--- src/rtl/seq_detect_param_if.sv ---
// Bundle of the data, load and result signals of the sequence detector.
// Clock and reset stay outside the bundle as plain ports.
interface seq_detect_param_if #(
   parameter int unsigned PAT_W = 3,
   parameter int unsigned CNT_W = 8
);
   logic             seq_valid_in;
   logic             seq_in;
   logic             load_in;
   logic [PAT_W-1:0] pattern_in;
   logic             overlap_in;
   logic             detected_out;
   logic [CNT_W-1:0] match_count_out;
   logic             count_sat_out;

   modport master (
      output seq_valid_in, seq_in, load_in, pattern_in, overlap_in,
      input  detected_out, match_count_out, count_sat_out
   );

   modport slave (
      input  seq_valid_in, seq_in, load_in, pattern_in, overlap_in,
      output detected_out, match_count_out, count_sat_out
   );
endinterface

--- src/rtl/seq_detect_param.sv ---
// Serial pattern detector with a runtime-loadable pattern and overlap mode.
// Moore-style registered match flag plus a saturating match counter.
module seq_detect_param #(
   parameter int unsigned      PAT_W         = 3,
   parameter int unsigned      CNT_W         = 8,
   parameter logic [PAT_W-1:0] RESET_PATTERN = 3'b110,
   parameter logic             RESET_OVERLAP = 1'b1
) (
   input  logic               clk_in,
   input  logic               reset_in,
   seq_detect_param_if.slave  bus
);

   localparam int unsigned      FILL_W   = $clog2(PAT_W);
   localparam logic [FILL_W-1:0] FILL_MAX = FILL_W'(PAT_W - 1);

   typedef enum logic {HUNT, HIT} state_t;

   state_t             state_q, state_d;
   logic [PAT_W-1:0]   pattern_q, pattern_d;
   logic               overlap_q, overlap_d;
   logic [PAT_W-2:0]   hist_q, hist_d;
   logic [FILL_W-1:0]  fill_q, fill_d;
   logic [CNT_W-1:0]   count_q, count_d;
   logic               sat_q, sat_d;

   logic               accept;
   logic               match;
   logic [PAT_W-1:0]   window;

   // Next-state logic: load beats an accepted bit; HIT lasts only while matches keep coming.
   always_comb begin
      pattern_d = pattern_q;
      overlap_d = overlap_q;
      hist_d    = hist_q;
      fill_d    = fill_q;
      count_d   = count_q;

      accept = bus.seq_valid_in & ~bus.load_in;
      window = {hist_q, bus.seq_in};
      match  = accept && (fill_q == FILL_MAX) && (window == pattern_q);

      if (bus.load_in) begin
         pattern_d = bus.pattern_in;
         overlap_d = bus.overlap_in;
         hist_d    = '0;
         fill_d    = '0;
         count_d   = '0;
      end else if (accept) begin
         hist_d = window[PAT_W-2:0];
         if (match && !overlap_q) begin
            fill_d = '0;
         end else if (fill_q != FILL_MAX) begin
            fill_d = fill_q + FILL_W'(1);
         end
         if (match && !sat_q) begin
            count_d = count_q + CNT_W'(1);
         end
      end

      sat_d   = &count_d;
      state_d = match ? HIT : HUNT;
   end

   // State registers with asynchronous active-low reset.
   always_ff @(posedge clk_in or negedge reset_in) begin
      if (!reset_in) begin
         state_q   <= HUNT;
         pattern_q <= RESET_PATTERN;
         overlap_q <= RESET_OVERLAP;
         hist_q    <= '0;
         fill_q    <= '0;
         count_q   <= '0;
         sat_q     <= 1'b0;
      end else begin
         state_q   <= state_d;
         pattern_q <= pattern_d;
         overlap_q <= overlap_d;
         hist_q    <= hist_d;
         fill_q    <= fill_d;
         count_q   <= count_d;
         sat_q     <= sat_d;
      end
   end

   assign bus.detected_out    = (state_q == HIT);
   assign bus.match_count_out = count_q;
   assign bus.count_sat_out   = sat_q;

endmodule

--- src/flat_wrapper.sv ---
// flat-port wrapper written by rule: the top's interface ports become plain ports
module seq_detect_param_flat 
#(
   parameter int unsigned      PAT_W         = 3,
   parameter int unsigned      CNT_W         = 8,
   parameter logic [PAT_W-1:0] RESET_PATTERN = 3'b110,
   parameter logic             RESET_OVERLAP = 1'b1
)
  (clk_in, reset_in, bus_seq_valid_in, bus_seq_in, bus_load_in, bus_pattern_in, bus_overlap_in, bus_detected_out, bus_match_count_out, bus_count_sat_out);
  seq_detect_param_if #(.PAT_W(PAT_W), .CNT_W(CNT_W)) bus_i ();
  input  logic clk_in;
  input  logic reset_in;
  input wire logic [$bits(bus_i.seq_valid_in)-1:0] bus_seq_valid_in;
  input wire logic [$bits(bus_i.seq_in)-1:0] bus_seq_in;
  input wire logic [$bits(bus_i.load_in)-1:0] bus_load_in;
  input wire logic [$bits(bus_i.pattern_in)-1:0] bus_pattern_in;
  input wire logic [$bits(bus_i.overlap_in)-1:0] bus_overlap_in;
  output wire logic [$bits(bus_i.detected_out)-1:0] bus_detected_out;
  output wire logic [$bits(bus_i.match_count_out)-1:0] bus_match_count_out;
  output wire logic [$bits(bus_i.count_sat_out)-1:0] bus_count_sat_out;
  assign bus_i.seq_valid_in = bus_seq_valid_in;
  assign bus_i.seq_in = bus_seq_in;
  assign bus_i.load_in = bus_load_in;
  assign bus_i.pattern_in = bus_pattern_in;
  assign bus_i.overlap_in = bus_overlap_in;
  assign bus_detected_out = bus_i.detected_out;
  assign bus_match_count_out = bus_i.match_count_out;
  assign bus_count_sat_out = bus_i.count_sat_out;
  seq_detect_param #(.PAT_W(PAT_W), .CNT_W(CNT_W), .RESET_PATTERN(RESET_PATTERN), .RESET_OVERLAP(RESET_OVERLAP)) u_core (.clk_in(clk_in), .reset_in(reset_in), .bus(bus_i));
endmodule
--- config.mk ---
export PLATFORM = asap7
export DESIGN_NAME = seq_detect_param_flat
export DESIGN_NICKNAME = d
export VERILOG_FILES = /design/src/rtl/seq_detect_param_if.sv /design/src/rtl/seq_detect_param.sv /design/src/flat_wrapper.sv
export SDC_FILE = /design/constraint.sdc
export NUM_CORES = 1
export LEC_CHECK = 0
export BUFFER_PORTS_ARGS = -buffer_cell BUFx2_ASAP7_75t_R
export CAP_MARGIN = 20
export CORE_ASPECT_RATIO = 1.25
export CORE_MARGIN = 2.5
export CORE_UTILIZATION = 59
export CORNER = BC
export DETAILED_ROUTE_END_ITERATION = 6
export PLACE_DENSITY = 0.84
export REMOVE_ABC_BUFFERS = 1
export SETUP_SLACK_MARGIN = 15.0
export SYNTH_ARGS = -nofsm -noshare
export SYNTH_HDL_FRONTEND = slang
export SYNTH_SLANG_ARGS = --single-unit
--- constraint.sdc ---
# times in ps, capacitances in fF
create_clock -name clk_in -period 496 [get_ports clk_in]
set_input_delay 49.6 -clock clk_in [delete_from_list [all_inputs] [get_ports clk_in]]
set_output_delay 49.6 -clock clk_in [all_outputs]
set_load 1 [all_outputs]
==> out/metrics.yaml, run 1 <==
area_growth_pct: 22.4
clkPwrFrac_pct: 38.6
antenna-diode-count: 0
clk_pin_slew_ps: 22
syn_area_um2: 14.4
ant_nets: 0
die_area_um2: 99.0
drt_iter0_drc: 10
tightest_slew_ps: 59.4
max_stage_delay_ps: 56
cp_slowest_cell: "DFFASRHQNx1"
grt_max_degree: 19
reg2reg_depth: 5
hp-class: "input port to asynchronous set/reset pin"
place_inst: 163
layout_commonest_cell: "BUFx2"
cts_buffer_depth: 2
max-cap-violations: 0
coreArea_um2: 22.4
ys_top_cells_by_area: "DFFASRHQNx1 48%, XNOR2x2 6.7%, INVx1 4.3%"
synth_compound_area_share_pct: 8.53
p_int_w: 0.0000603
synth_fa_ha_area_share_pct: 0
fin_setup_tns_ps: 0
rrSetupSlack_ps: 297
p_sw_w: 0.0000273
dp_hpwl_um: 206
seqPwrFrac_pct: 44.1
synth-seq-area-share_pct: 47.5
vias_per_cell: 5.36
critPathTopFamily: "simple AND/OR/NAND/NOR gates"
routedWlPerCell_um: 1.48
clk_latency_ps: 33
cts.repair.resized: 0
initial_utilization_pct: 64.0
rr_endpoint: "u_core.bus.count_sat_out"
fp.dieH_um: 10.5
ctsRootBufferMaster: "BUFx2"
total_leakage_power_nw: 8.09
max_clock_freq_ghz: 5.01
grt_pass1_vias: 841
row_count: 19
synth_comb_area_leader: "simple AND/OR/NAND/NOR gates"
instances_no_fill: 167
post-route-min-period_ps: 199
synth_seq_cells: 18
pwr-share-comb_pct: 17.2
clock_skew_ps: 2.36
end_kind: "flop"
r2r_start: "u_core.hist_q[0]"
netlist_instances: 92
ys_warn_count: 1
cts.sinks: 18
grt_pass1_wl_um: 412
cts_buffers: 3
gp_congestion: 0.488
syn_avg_cell_area_um2: 0.156
ios: 19
track_usage_pct: 3.22
drive_above_1_share_pct: 36.4
max-vdd-ir-drop_v: 0.00176
crit_required_ps: 516
switching_share_pct: 31.2
yosys.area.top_type_share_pct: 47.5
min_period_over_period_pct: 40.2
drt-pass1-iter-count: 2
yosys.area.top_type: "DFFASRHQNx1"
cts_setup_buffers: 0
path_max_fanout: 10
die_w_um: 9.41
cts_tree: "done"
status: "completed"
layout_common_cells: "21 x BUFx2, 18 x DFFASRHQNx1, 18 x TIEHIx1, 14 x INVx1"
io_buffers: 18
yosys.area_share.xor_xnor_pct: 10.3
cp-start-kind: "flop"
cts.htree.levels: 1
worstPathArrival_ps: 220
synth_simple_gate_area_share_pct: 25.4
yosysUniqueCellTypes: 28
powerDensity_nw_per_um2: 4980
slew_violations: 0
crit_chain: "XNOR2x1 > AND5x2 > AND4x1 > XNOR2x2 > NOR3x2"
drt_wl_total_um: 247
rsz0062_at_grt: "no"
vias: 895
crit_buf_inv: 0
setup-violations-final: 0
maxSlewHeadroom_pct: 81.4
overflow: 0
hold_violations: 0
nNetsFinal: 139
path_class: "flop to flop"
drc: 0
hold_buffers: 0
==> kinds of logic (layout without fill, tap and decap cells) <==
family                    after synthesis  in the layout
DFF                                    18             18
other                                   1             18
buffers and inverters                  18             38
AOI/OAI and AO/OA                      12             12
and+or+nand+nor                        34             34
xor gates and xnor gates                9              9
==> metal layers <==
layer / vias to the layer above / wire length, um / global-route usage [%]
M7: - / 0 / 0
M6: 0 / 0 / 0
M5: 0 / 9 / 1.23
M4: 14 / 30 / 2.27
M3: 49 / 122 / 6.06
M2: 480 / 84 / 6.25
M1: 352 / - / -
==> power groups by stage <==
stage | registers, W | clock network (W) | logic [W]
after floorplan | 0.0000395 | 0 | 0.0000106
after global placement | 0.0000397 | 0 | 0.0000147
after detailed placement | 0.0000398 | 0 | 0.0000150
after CTS | 0.0000387 | 0.0000344 | 0.0000150
after global routing | 0.0000388 | 0.0000355 | 0.0000159
final | 0.0000387 | 0.0000339 | 0.0000151
==> metrics by stage <==
| stage | hold WS [ps] | area [um2] | util (%) | setup WS (ps) | power, W |
|---|---|---|---|---|---|
| 3_5_place_dp | 49.0 | 17.2 | 76.6 | 276 | 0.0000548 |
| 3_3_place_gp | 48.0 | 17.2 | 76.6 | 279 | 0.0000544 |
| 2_1_floorplan | 23.8 | 14.8 | - | 308 | 0.0000501 |
| 4_1_cts | 20.8 | 17.6 | 78.4 | 298 | 0.0000880 |
| 6_report | 21.3 | 17.6 | 78.4 | 297 | 0.0000876 |
| 5_1_grt | 20.7 | 17.6 | 78.4 | 294 | 0.0000902 |
==> flip-flops by register name, indices dropped and copies added (netlist names) <==
name and flops:
u_core.bus.count_sat_out 1, u_core.bus.detected_out 1, u_core.bus.match_count_out 8, u_core.fill_q 2, u_core.hist_q 2, u_core.overlap_q 1, u_core.pattern_q 3
==> layout make-up <==
| class | instances | area (um2) |
|---|---|---|
| Fill cell | 101 | 4.86 |
| Inverter | 16 | 0.816 |
| Sequential cell | 18 | 6.82 |
| Tie cell | 18 | 0.787 |
| Multi-Input combinational cell | 55 | 6.34 |
| Timing Repair Buffer | 18 | 1.31 |
| Clock buffer | 4 | 0.394 |
| Tap cell | 38 | 1.11 |
==> Yosys cell counts <==
cell type / instances
AND2x2: 4
AND2x4: 1
AND3x1: 6
AND3x2: 1
AND4x1: 3
AND5x1: 2
AND5x2: 1
AO21x1: 5
AOI21x1: 2
BUFx12f: 1
BUFx2: 1
DFFASRHQNx1: 18
INVx1: 14
INVx2: 1
INVx8: 1
NAND2x1: 5
NOR2x1: 3
NOR2x2: 1
NOR3x2: 1
OA211x2: 3
OA21x2: 2
OR2x2: 2
OR3x1: 2
OR4x1: 2
TIEHIx1: 1
XNOR2x1: 2
XNOR2x2: 6
XOR2x2: 1
==> worst max path at each step <==
stage	slack (ps)	to	start	cells past startpoint
after detailed placement	276	u_core.bus.count_sat_out	bus_load_in	6
after global routing	294	u_core.bus.count_sat_out	u_core.hist_q[0]	5
after global placement	279	u_core.bus.count_sat_out	bus_load_in	6
after CTS	298	u_core.bus.count_sat_out	u_core.hist_q[0]	5
final	297	u_core.bus.count_sat_out	u_core.hist_q[0]	5
after floorplan	308	u_core.bus.match_count_out[7]	u_core.hist_q[0]	5
(Power assumes the default switching activity.)
==> run 2: changes to the inputs <==
CORE_UTILIZATION = 55   (was 59)
PLACE_DENSITY = 0.79   (was 0.84)
clock period = 200 ps   (was 496 ps; I/O delays follow)
==> out/metrics.yaml, run 2 (synthesis gave the netlist of run 1 again) <==
status: "completed"
r2r_start: "u_core.pattern_q[1]"
grt_pass1_wl_um: 416
rsz0062_at_grt: "yes"
die_w_um: 9.57
row_count: 20
design_area_um2: 18.5
cts.htree.levels: 1
drt_iter0_drc: 7
cts_buffers: 3
wl_m3_um: 134
max-cap-violations: 0
path_class: "flop to flop"
clk_latency_ps: 32
drt-pass1-iter-count: 2
max_stage_delay_ps: 49
grt_pass1_vias: 861
worst_hold_slack_ps: 1.33
crit_path_start: "u_core.pattern_q[1]"
wl_m2_um: 90
total_power_w: 0.000202
antenna-diode-count: 0
largest_reg_flops: 8
vias: 981
cp-start-kind: "flop"
grt_max_degree: 19
fin_setup_tns_ps: 0
dr_wl_m4_um: 23
track_usage_pct: 3.25
path_max_fanout: 5
tightest_slew_ps: 62.8
dp_hpwl_um: 199
overflow: 0
clock_skew_ps: 1.90
max-vdd-ir-drop_v: 0.00508
cts.sinks: 18
crit_chain: "XNOR2x1 > AND5x2 > AND4x1 > XNOR2x2 > NOR3x2"
post-route-min-period_ps: 182
instances_no_fill: 179
hold_violations: 0
setup-violations-final: 0
io_buffers: 18
layout_commonest_cell: "BUFx2"
ios: 19
nNetsFinal: 150
max_clock_freq_ghz: 5.49
fp.dieH_um: 10.7
clk_pin_slew_ps: 21
coreArea_um2: 24.2
layout_common_cells: "26 x BUFx2, 18 x DFFASRHQNx1, 18 x TIEHIx1, 14 x INVx1, 6 x XNOR2x2"
gp_congestion: 0.493
total_leakage_power_nw: 8.71
powerDensity_nw_per_um2: 10900
crit_required_ps: 220
drive_above_1_share_pct: 41.0
end_kind: "flop"
vias_per_cell: 5.48
slew_violations: 0
drc: 0
area_growth_pct: 28.8
placed_cell_area_um2: 17.4
ant_nets: 0
ctsRootBufferMaster: "BUFx2"
min_period_over_period_pct: 91.2
cp_slowest_cell: "DFFASRHQNx1"
place_inst: 167
cts_buffer_depth: 2
cts_tree: "done"
hp-class: "input port to asynchronous set/reset pin"
worstPathArrival_ps: 203
die_area_um2: 103
drt_wl_total_um: 271
maxSlewHeadroom_pct: 80.4
routedWlPerCell_um: 1.51
initial_utilization_pct: 59.3
run 2: cell type report:
cell class / instances / area [um2]
inverter: 16 / 0.816
clock buffer: 3 / 0.219
timing repair buffer: 28 / 2.11
sequential: 18 / 6.82
multi-input combinational: 56 / 6.58
fill: 120 / 5.70
tap: 40 / 1.17
tie: 18 / 0.787
run 2: routing by layer:
metal  part of all wire (%)  global-route usage (%)
M5                      8.5                    2.07
M2                       33                    6.00
M6                        0                       0
M7                        0                       0
M3                       49                    6.48
M4                      8.5                    1.34
run 2: report_power, final:
part           switching (W)  leakage (nW)  internal [W]
registers         0.00000481          1.90     0.0000908
clock network      0.0000392         0.130     0.0000205
logic              0.0000247          6.68     0.0000219
total              0.0000687          8.71      0.000133
run 2: path summary, 6_finish.rpt:
kind,end,slack [ps],depth (start not counted)
max,u_core.bus.count_sat_out,18,5
min,u_core.bus.match_count_out[4],1,2
max reg2reg,u_core.bus.count_sat_out,18,5
min reg2reg,u_core.pattern_q[2],50,2
max in group asynchronous,u_core.pattern_q[1],163,2
min in group clk_in,u_core.hist_q[0],7,2
run 2: timing repair:
action | 4_1_cts | 5_1_grt
endpoints found under the setup margin | 6 | 3
setup buffers | 3 | 0
pin swaps | 1 | 0
cloned | 1 | 0
gates resized for setup | 2 | 0
hold buffers | 4 | 1
endpoints found under the hold margin | 19 | 1
run 2: through the flow:
stage          setup WS, ps  utilization (%)
2_1_floorplan          12.0                -
3_3_place_gp           10.9             72.0
3_5_place_dp           9.17             72.0
4_1_cts                18.3             76.1
5_1_grt                13.3             76.4
6_report               17.7             76.4
run 2: worst max-delay path, delay by kind of cell (launching register included):
| kind | cells | cell delay [ps] |
|---|---|---|
| and+or+nand+nor | 3 | 66 |
| xor gates and xnor gates | 2 | 54 |
| DFF | 1 | 49 |
==> run 3: changes to the inputs <==
MAX_ROUTING_LAYER = M5   (was unset)
==> out/metrics.yaml, run 3 (synthesis gave the netlist of run 1 again) <==
cts.sinks: 18
maxSlewHeadroom_pct: 81.1
hp-class: "input port to asynchronous set/reset pin"
grt_pass1_wl_um: 416
min_period_over_period_pct: 92.4
cts.htree.levels: 1
cts_buffer_depth: 2
fillCellCount: 129
worstPathArrival_ps: 205
ios: 19
setup-violations-final: 0
gp_congestion: 0.508
die_area_um2: 103
row_count: 20
post-route-min-period_ps: 185
routedWlPerCell_um: 1.51
drt_iter0_drc: 0
layout_common_cells: "26 x BUFx2, 18 x DFFASRHQNx1, 18 x TIEHIx1, 14 x INVx1, 6 x XNOR2x2"
end_kind: "flop"
max-vdd-ir-drop_v: 0.00483
total_leakage_power_nw: 8.68
crit_required_ps: 220
track_usage_pct: 4.26
drc: 0
ant_nets: 0
initial_utilization_pct: 59.3
clk_pin_slew_ps: 21
hold_violations: 0
rsz0062_at_grt: "yes"
fp.dieH_um: 10.7
drive_above_1_share_pct: 41.0
ctsRootBufferMaster: "BUFx2"
cp-start-kind: "flop"
drt_wl_total_um: 270
nNetsFinal: 150
cts_tree: "done"
max-cap-violations: 0
path_class: "flop to flop"
overflow: 0
area_growth_pct: 28.8
vias_per_cell: 5.68
powerDensity_nw_per_um2: 11000
vias: 1017
clock_skew_ps: 2.12
dp_hpwl_um: 198
fin_setup_tns_ps: 0
slew_violations: 0
setup_ws_ps: 15.3
dp_slack_ps: 9.27
status: "completed"
final_util_pct: 76.4
io_buffers: 18
drt-pass1-iter-count: 1
die_w_um: 9.57
clk_latency_ps: 33
largest_reg_flops: 8
coreArea_um2: 24.2
tightest_slew_ps: 60.5
grt_max_degree: 19
path_max_fanout: 5
grt_pass1_vias: 911
layout_commonest_cell: "BUFx2"
antenna-diode-count: 0
cts_buffers: 3
max_clock_freq_ghz: 5.41
==> run 3: cell counts in the layout (fill, tap and decap cells not counted) <==
No cell type changed its count.
==> run 3: per-layer routing <==
layer  wire length, um  vias up  GRT usage, %  share of wire (%)
M2                  80      562          5.44                 30
M3                 136       62          6.66                 50
M7                   0        -             -                  0
M4                  29       16          1.66                 11
M1                   -      377             -                  -
M6                   0        0             -                  0
M5                  24        0          2.27                8.9
==> run 3: worst paths after layout <==
path	depth (start not counted)	to	slack, ps	start
worst max-delay path	5	u_core.bus.match_count_out[3]	15	u_core.pattern_q[1]
max in group asynchronous	2	u_core.pattern_q[1]	164	reset_in
worst min-delay path	2	u_core.bus.match_count_out[4]	3	reset_in
worst max register to register	5	u_core.bus.match_count_out[3]	15	u_core.pattern_q[1]
min in group clk_in	2	u_core.hist_q[0]	7	bus_seq_in
worst min register to register	2	u_core.pattern_q[2]	50	u_core.pattern_q[2]
==> run 3: timing repair <==
action                                  CTS  global route
hold buffers                              5             0
resized for setup                         2             0
cloned                                    1             0
pin swaps                                 1             0
endpoints found under the setup margin    6             5
setup buffers                             2             1
hold endpoints to repair                 22             0
==> run 3: area by class of cell <==
type,count,area [um2],area share [%]
tie,18,0.787,4.26
tap,40,1.17,6.30
inverter,16,0.816,4.41
clock buffer,3,0.219,1.18
multi-input combinational,56,6.58,35.5
sequential,18,6.82,36.9
timing repair buffer,28,2.11,11.4
==> run 3: critical path, cell delays in order (launching register included) <==
cell and delay (ps):
DFFASRHQNx1 50, XNOR2x1 22, AND5x1 41, AND3x1 24, XNOR2x2 21, AND2x2 14
==> run 3: per-stage QoR <==
step | power, W | cells | area (um2) | hold slack, ps
6_report | 0.000203 | 179 | 18.5 | 2.57
3_3_place_gp | 0.000136 | 167 | 17.4 | 27.9
2_1_floorplan | 0.000124 | 107 | 14.8 | -5.79
4_1_cts | 0.000202 | 178 | 18.4 | 3.09
5_1_grt | 0.000209 | 179 | 18.5 | 1.94
3_5_place_dp | 0.000137 | 167 | 17.4 | 28.2
==> run 3: where the power goes <==
| group | total [W] | internal [W] | leakage, nW | switching (W) |
|---|---|---|---|---|
| combinational | 0.0000474 | 0.0000226 | 6.65 | 0.0000248 |
| clock | 0.0000597 | 0.0000205 | 0.130 | 0.0000392 |
| sequential | 0.0000958 | 0.0000908 | 1.90 | 0.00000498 |
